==> src/rtl/key_expand_seq.sv <==
// AES key expansion: streams w[0..4*(NK+7)-1] one word per valid/ready transfer, first word one cycle after start.
// Next word is formed combinationally from an NK-word history; word_ready low freezes all state.

module bsbox (
  input  logic [7:0] a,
  output logic [7:0] s
);

  function automatic logic [7:0] gf_mul(input logic [7:0] x, input logic [7:0] y);
    logic [7:0] p;
    logic [7:0] t;
    p = 8'h00;
    t = x;
    for (int k = 0; k < 8; k++) begin
      if (y[k]) p = p ^ t;
      t = {t[6:0], 1'b0} ^ (t[7] ? 8'h1b : 8'h00);
    end
    return p;
  endfunction

  // Multiplicative inverse as x^254; zero maps to zero naturally.
  function automatic logic [7:0] gf_inv(input logic [7:0] x);
    logic [7:0] r;
    logic [7:0] e;
    r = 8'h01;
    e = 8'hfe;
    for (int k = 7; k >= 0; k--) begin
      r = gf_mul(r, r);
      if (e[k]) r = gf_mul(r, x);
    end
    return r;
  endfunction

  logic [7:0] inv;

  always_comb begin
    inv = gf_inv(a);
    s = inv ^ {inv[6:0], inv[7]} ^ {inv[5:0], inv[7:6]} ^ {inv[4:0], inv[7:5]}
        ^ {inv[3:0], inv[7:4]} ^ 8'h63;
  end

endmodule

module key_expand_seq #(
  parameter int NK = 4
) (
  input  logic         clk,
  input  logic         rst,
  input  logic         start,
  input  logic [255:0] key_in,
  output logic         busy,
  output logic         word_valid,
  input  logic         word_ready,
  output logic [31:0]  word_out,
  output logic [5:0]   word_idx,
  output logic         done
);

  localparam int         TOTAL    = 4 * (NK + 7);
  localparam logic [5:0] LAST_IDX = 6'(TOTAL - 1);
  localparam logic [5:0] NK_IDX   = 6'(NK);
  localparam logic [2:0] LAST_POS = 3'(NK - 1);

  generate
    if (NK != 4 && NK != 6 && NK != 8) begin : g_bad_nk
      $error("key_expand_seq: NK must be 4, 6 or 8");
    end
  endgenerate

  typedef enum logic [1:0] {IDLE, EMIT, FIN} state_t;

  state_t      state_q, state_d;
  logic [31:0] hist_q [NK];
  logic [5:0]  idx_q;
  logic [2:0]  pos_q;
  logic [7:0]  rcon_q;

  logic        xfer;
  logic        expand_phase;
  logic [31:0] prev_w, sub_in, sub_out, temp, next_w;

  assign xfer         = (state_q == EMIT) && word_ready;
  assign expand_phase = (idx_q >= NK_IDX);
  assign prev_w       = hist_q[NK-1];
  assign sub_in       = (pos_q == 3'd0) ? {prev_w[23:0], prev_w[31:24]} : prev_w;

  // One S-box lane per byte; the rotation is applied on the input mux only.
  for (genvar b = 0; b < 4; b++) begin : g_sbox
    bsbox u_sbox (.a(sub_in[8*b +: 8]), .s(sub_out[8*b +: 8]));
  end

  // While idx < NK the history still holds raw key words, so w[i] is simply its oldest entry.
  always_comb begin
    temp = prev_w;
    if (pos_q == 3'd0)
      temp = sub_out ^ {rcon_q, 24'h000000};
    else if (NK == 8 && pos_q == 3'd4)
      temp = sub_out;
    next_w = expand_phase ? (hist_q[0] ^ temp) : hist_q[0];
  end

  always_ff @(posedge clk or posedge rst) begin
    if (rst) state_q <= IDLE;
    else     state_q <= state_d;
  end

  always_comb begin
    state_d    = state_q;
    busy       = 1'b1;
    word_valid = 1'b0;
    done       = 1'b0;
    word_out   = 32'h0;
    word_idx   = 6'h0;
    case (state_q)
      IDLE: begin
        busy = 1'b0;
        if (start) state_d = EMIT;
      end
      EMIT: begin
        word_valid = 1'b1;
        word_out   = next_w;
        word_idx   = idx_q;
        if (word_ready && idx_q == LAST_IDX) state_d = FIN;
      end
      FIN: begin
        done    = 1'b1;
        state_d = IDLE;
      end
      default: state_d = IDLE;
    endcase
  end

  always_ff @(posedge clk or posedge rst) begin
    if (rst) begin
      for (int j = 0; j < NK; j++) hist_q[j] <= 32'h0;
      idx_q  <= 6'h0;
      pos_q  <= 3'h0;
      rcon_q <= 8'h01;
    end else if (state_q == IDLE && start) begin
      for (int j = 0; j < NK; j++) hist_q[j] <= key_in[255 - 32*j -: 32];
      idx_q  <= 6'h0;
      pos_q  <= 3'h0;
      rcon_q <= 8'h01;
    end else if (xfer) begin
      // Key words rotate through the history unchanged, so after NK transfers it holds w[0..NK-1].
      for (int j = 0; j < NK - 1; j++) hist_q[j] <= hist_q[j+1];
      hist_q[NK-1] <= next_w;
      idx_q <= idx_q + 6'd1;
      pos_q <= (pos_q == LAST_POS) ? 3'd0 : pos_q + 3'd1;
      if (expand_phase && pos_q == 3'd0)
        rcon_q <= {rcon_q[6:0], 1'b0} ^ (rcon_q[7] ? 8'h1b : 8'h00);
    end
  end

endmodule

==> config.mk <==
export PLATFORM = ihp-sg13g2
export DESIGN_NAME = key_expand_seq
export DESIGN_NICKNAME = d
export VERILOG_FILES = /design/src/rtl/key_expand_seq.sv
export SDC_FILE = /design/constraint.sdc
export NUM_CORES = 2
export LEC_CHECK = 0
export ABC_AREA = 0
export BUFFER_PORTS_ARGS = -buffer_cell sg13g2_buf_2
export CORE_MARGIN = 20
export CORE_UTILIZATION = 55
export DETAILED_ROUTE_END_ITERATION = 16
export GPL_ROUTABILITY_DRIVEN = 0
export GPL_TIMING_DRIVEN = 0
export PLACE_DENSITY = 0.85
export SLEW_MARGIN = 20
export SYNTH_ARGS = -nofsm -noshare
export SYNTH_HDL_FRONTEND = slang
export SYNTH_SLANG_ARGS = --single-unit
export TNS_END_PERCENT = 10
==> constraint.sdc <==
create_clock -name clk -period 10.9 [get_ports clk]
set_clock_uncertainty 0.15 [all_clocks]
set_input_delay 0.545 -clock clk [delete_from_list [all_inputs] [get_ports clk]]
set_output_delay 0.545 -clock clk [all_outputs]
set_load 0.02 [all_outputs]
Word level (Yosys, flattened, before mapping)
Cells that the tools add are included.
Word-level totals
  register bits after elaboration: 147
  input bits: 260
Operators by class
  add/subtract/negate cells: 2
  bitwise logic cells: 779
  equality and inequality tests: 6
  reductions and logical operators: 10
  magnitude comparators: 1
  muxes and demuxes: 834
Operators with widths (count)
  $xor 8x8->8: 744
  $mux 8: 423
  $mux 5: 369
  $mux 128: 2
  $mux 32: 4
  $xor 32x32->32: 2
  $mux 6: 7
  $mux 7: 4
  $not 1->1 const A: 28
  $mux 3: 7
  $mux 4: 4
  $not 4->4: 4
  $mux 2: 6
  $xor 8x5->8: 1
  $mux 1: 7
  $add 6x1->6 const B: 1
  $eq 6x6->1 const B: 1
  $ge 6x3->1 const B: 1
  $logic_and 1x1->1: 4
  $pmux 2 s2: 1
  $reduce_and 2->1: 2
  $reduce_bool 2->1: 2
  $add 3x1->3 const B: 1
  $eq 3x2->1 const B: 1
  other kinds (6): 6

Depth between registers and ports, before layout
  word-level depth: 229
  mapped depth: 93

Cells and area by module
From an unflattened synthesis, not the netlist that was laid out.
Unflattened totals
  cell total of the unflattened synthesis: 7955
  area, all modules: 93802.4 um2
Modules (own cells, without submodules)
  bsbox: times used 4, area each 19452.8 um2, cells an instance 1745
  key_expand_seq: times used 1, area each 15991.1 um2, cells an instance 975

Worst setup path before layout
OpenSTA, ideal clock, no wires.
  path kind: reg2out
  start point: register pos_q[0]
  end point: output word_out[15]
  path buffers: 19
  required time: 10205 ps
  data arrival time: 9876 ps
  stages on the path, launching flop included: 83
  slack: 329 ps
  cells stage by stage: dfrbpq_1 > buf_16 > or3_2 > buf_8 > mux2_1 > buf_4 > xor2_1 > buf_8 > nand2_2 > mux2_1 > xor2_1 > xor2_1 > buf_2 > xor2_1 > a221oi_1 > xor2_1 > xnor2_1 > buf_4 > [... 47 more ...] > a221oi_1 > and3_1 > or3_1 > buf_1 > nand3_1 > buf_4 > and2_1 > buf_2 > xnor2_1 > a221oi_1 > xnor2_1 > xnor2_1 > xnor2_1 > xnor2_1 > nand2_2 > a21oi_2 > xnor2_1 > nor2_1
Between the ends
  cells in the longest elaborated chain, start to end: 220
  elaborated cells on any way between the ends: 396
  classes of those cells: mux (207); bitwise (188); reduce/logical (1)
Ends and longest elaborated chain
  start: declaration: line 75  | logic [2:0] pos_q;
  start signal: assignment: line 149  | pos_q <= (pos_q == LAST_POS) ? 3'd0 : pos_q + 3'd1;
  $logic_not 3->1 (*): line 85, 95
  $mux 32: line 85  | assign sub_in = (pos_q == 3'd0) ? {prev_w[23:0], prev_w[31:24]} : prev_w;
  $mux 1: line 15  | if (y[k]) p = p ^ t;
  $mux 2: line 15
  $mux 3: line 15
  $mux 4: line 15
  $mux 5: line 15
  $mux 6: line 15
  [... 202 more ...]
  $mux 8: line 15
  $xor 8x8->8 (3 in a row): line 38  | s = inv ^ {inv[6:0], inv[7]} ^ {inv[5:0], inv[7:6]} ^ {inv[4:0], inv[7:5]}
  $xor 8x8->8: line 39  | ^ {inv[3:0], inv[7:4]} ^ 8'h63;
  $xor 32x32->32: line 96  | temp = sub_out ^ {rcon_q, 24'h000000};
  $mux 32 (*): line 95  | if (pos_q == 3'd0)
  $xor 32x32->32 (*): line 99  | next_w = expand_phase ? (hist_q[0] ^ temp) : hist_q[0];
  $mux 32 (*): line 99
  $mux 32 (*): line 114  | case (state_q)
  end: declaration: line 54  | output logic [31:0] word_out,
Every way passes the cells marked *; elsewhere a longest branch is shown, timed or not.

Worst setup path after layout
  start point: register hist_q (netlist bit prev_w[9])
  end point: output word_out[15]
Between the ends
  cells in the longest elaborated chain, start to end: 216
  elaborated cells on any way between the ends: 388
  classes of those cells: mux (200); bitwise (188)
Ends and longest elaborated chain
  start: declaration: line 73  | logic [31:0] hist_q [NK];
  start signal: indexed assignment: line 147  | hist_q[NK-1] <= next_w;
  $mux 32 (*): line 85
  $mux 2: line 15
  $mux 3: line 15
  $mux 4: line 15
  $mux 5: line 15
  $mux 6: line 15
  $mux 7: line 15
  $mux 8 (2 in a row): line 15
  [... 197 more ...]
  $mux 8 (*): line 15
  $xor 8x8->8 (3 in a row): line 38
  $xor 8x8->8 (*): line 39
  $xor 32x32->32 (*): line 96
  $mux 32 (*): line 95
  $xor 32x32->32 (*): line 99
  $mux 32 (*): line 99
  $mux 32 (*): line 114
Marks and branches as above.

==> impl_metrics.csv <==
group,metric,value,unit
drt,routed_wl,339000,um
setup_path,regToRegSetupSlack,-1.21,ns
global_routing,grt_pass1_vias,65248,
sta,hold_slack,0.138,ns
floorplanning,nWellTaps,0,
cts,cts_hold_buf,0,
status,status,"finished, violations left",
floorplanning,rows,110,
global_routing,grt_pass1_wl,487000,um
logic_synthesis,syn_inst,8480,
setup_path,r2r_end,"prev_w[28]",
logic_synthesis,synth_flop_cell,"dfrbpq_1",
setup_path,arrival,12.29,ns
layout,final_nets,10350,
sta,rsz0062_at_grt,"true",
sta,setup_tns,-78.32,ns
sta,finalSetupViolCount,64,
cts,htree_levels,5,
drt,ant_nets,0,
placement,placed_cells,9286,
global_routing,antenna_found_initial,0,
layout,finalNonFillerCells,10101,
layout,multiInputGateArea,77900,sq um
setup_path,worstPathBufferInverterCount,31,
global_routing,grt_max_degree,17,
floorplanning,die_h,461,um
logic_synthesis,synth_cell_types,44,
layout,seqCellArea,7200,sq um
drt,drtIter0Drc,9589,
placement,portBuffers,172,
cts,clkSinkCount,147,
drt,vias_per_cell,7.24,
sta,period_share,119,%
global_routing,overflow,0,
floorplanning,die_area,213000,sq um
setup_path,critical_path_class,"flop to output port",
sta,finalHoldViolCount,0,
sta,worst_slew_pin_slew,0.441,ns
layout,area_delta_synth_final,19.4,%
floorplanning,fp.coreArea,175000,sq um
cts,clkTransAtPathRegs,0.02,ns
cts,clock-root-buffer,"buf_16",
drt,wl_per_cell,33.6,um
setup_path,crit_fanout,8,
setup_path,cpMaxStageDelayCell,"mux4_1",
drt,num_vias,73133,
global_routing,grt_usage,19.1,%
setup_path,endpoint_kind,"output port",
setup_path,cp_data_required_time,10.21,ns
drt,drc,0,
min_path,hold_class,"flop to flop",
logic_synthesis,synth_area,97600,sq um
logic_synthesis,yosysSeqAreaShare,7.38,%
logic_synthesis,syn_area_per_cell,11.5,sq um
logic_synthesis,ys_warn_count,1,
min_path,hold_depth,2,
floorplanning,die_x,461,um
sta,fmax,77.0,MHz
setup_path,cp_top_family,"XOR/XNOR gates",
layout,diodes,0,
setup_path,r2r_cells,101,
floorplanning,initial_core_util,55.8,%
drt,dr_wl_metal4,68100,um
flow_run,drv_cap,0,
floorplanning,io_pins,301,
drt,wl_metal3,133000,um
placement,hpwl,249000,um
sta,slew_violations,0,
sta,relSlewSlack,82.4,%
sta,worst_slack,-2.08,ns
cts,insertion_delay,0.31,ns
cts,cts_max_path_buffers,3,
drt,drt_pass1_iterations,5,
setup_path,critPathMaxStageDelay,0.27,ns
layout,fillCellCount,8402,
logic_synthesis,synth.ff_latch_count,147,
logic_synthesis,syn_nets,8740,
setup_path,rr_startpoint,"pos_q[0]",
setup_path,crit_top_cell,"xnor2_1",
sta,fin_crit,12.98,ns
setup_path,critPathLaunchType,"flop",
min_path,min-delay-start,"hist_q[65]",
cts,cts_tree,"done",
layout,drive_gt1_share,15.9,%
drt,metal2_length,131000,um
status,violations,"fanout limit, setup timing",
sta,drv_fanout,1,
min_path,hold_end,"hist_q[65]",
cts,cts_buffers,49,
-- worst max path at each step --
stage	from	to	slack, ns	cells past startpoint
after floorplan	pos_q[0]	word_out[15]	0.33	82
after global placement	pos_q[0]	word_out[5]	-1.56	83
after detailed placement	pos_q[0]	word_out[31]	-5.69	103
after CTS	pos_q[1]	word_out[29]	-1.26	99
after global routing	prev_w[14]	word_out[15]	-2.61	98
final	prev_w[9]	word_out[15]	-2.08	93
-- what timing repair did --
item,in CTS,in global routing
resized for setup,824,138
setup endpoints to repair,64,64
hold endpoints to repair,0,0
setup buffers,677,164
pin swaps,577,269
-- per-layer routing --
metal   vias up  part of all wire (%)  global-route usage, %
Metal2    32579                    38                   43.9
Metal5        -                   2.2                  0.622
Metal3     8382                    39                   27.9
Metal1    31355                     -                      -
Metal4      817                    20                   6.08
-- state kept, by name, indices dropped and copies added (netlist names) --
register  count
pos_q         3
state_q       2
rcon_q        8
hist_q       96
prev_w       32
idx_q         6
-- Yosys cell counts (all sizes together), types with 22 or more instances --
cell / instances / area share [%]
nand2: 971 / 7.2
nand2b: 73 / 0.68
nand4: 52 / 0.58
a221oi: 158 / 2.3
xor2: 444 / 6.6
buf: 1175 / 13
or3: 64 / 0.83
nand3b: 34 / 0.44
nand3: 262 / 2.4
nor3: 183 / 1.8
or2: 60 / 0.56
a21o: 109 / 1.4
o21ai: 685 / 6.4
xnor2: 1635 / 24
and2: 168 / 1.6
nor2: 850 / 6.4
a22oi: 391 / 4.3
nor2b: 52 / 0.48
nor4: 49 / 0.62
mux2: 227 / 4.2
a21oi: 452 / 4.3
and4: 22 / 0.33
inv: 141 / 0.81
dfrbpq: 147 / 7.4
and3: 58 / 0.75
-- kinds of logic after synthesis --
group	synth area share, %
AO/OA/AOI/OAI	18.8
XOR/XNOR	30.9
buffers and inverters	13.7
flip-flops	7.38
multiplexers	4.34
AND/OR/NAND/NOR	24.9
-- final cells by class --
type / count / area share [%]
Buffer: 1120 / 11.0
Multi-Input combinational cell: 7017 / 66.8
Clock inverter: 13 / 0.0607
Sequential cell: 147 / 6.18
Clock buffer: 49 / 1.91
Timing Repair Buffer: 1614 / 13.3
Inverter: 141 / 0.719
-- placed cells by master (no fill, tap or decap), types with 17 or more instances in the layout --
cell and count:
inv_1 131, and2_1 165, a21oi_2 41, buf_8 211
nor4_2 18, a22oi_1 391, nand3b_1 34, nor4_1 31
a221oi_1 158, nand4_1 52, or2_1 59, and3_1 54
xnor2_1 1635, nor2_1 768, xor2_1 444, dfrbpq_1 145
buf_1 1454, a21o_1 100, buf_2 723, buf_16 89
nor2_2 82, inv_2 17, nand2_1 925, a21oi_1 411
nor3_1 153, mux2_1 216, nor3_2 30, nor2b_1 50
nand2_2 46, o21ai_1 685, nand2b_1 71, and4_1 22
or3_1 63, nand3_1 262, buf_4 306
-- stage by stage --
stage	setup slack, ns	util (%)	area [sq um]
2_1_floorplan	0.329	-	97600
3_3_place_gp	-1.56	56.7	99200
3_5_place_dp	-5.69	59.3	104000
4_1_cts	-1.26	65.6	115000
5_1_grt	-2.61	66.6	117000
6_report	-2.08	66.6	117000
-- worst register-to-register path: cells and delay by family, from the launching register on --
| kind | cells | stage delay, ns |
|---|---|---|
| xor gates and xnor gates | 31 | 4.17 |
| buffers and inverters | 40 | 3.89 |
| AOI/OAI and AO/OA | 14 | 1.74 |
| and+or+nand+nor | 14 | 1.54 |
| muxes | 2 | 0.33 |
| DFF | 1 | 0.19 |
Power is left out: the tool's default activity adds up to more than one toggle a clock period on the data nets, which glitch-free logic cannot reach.
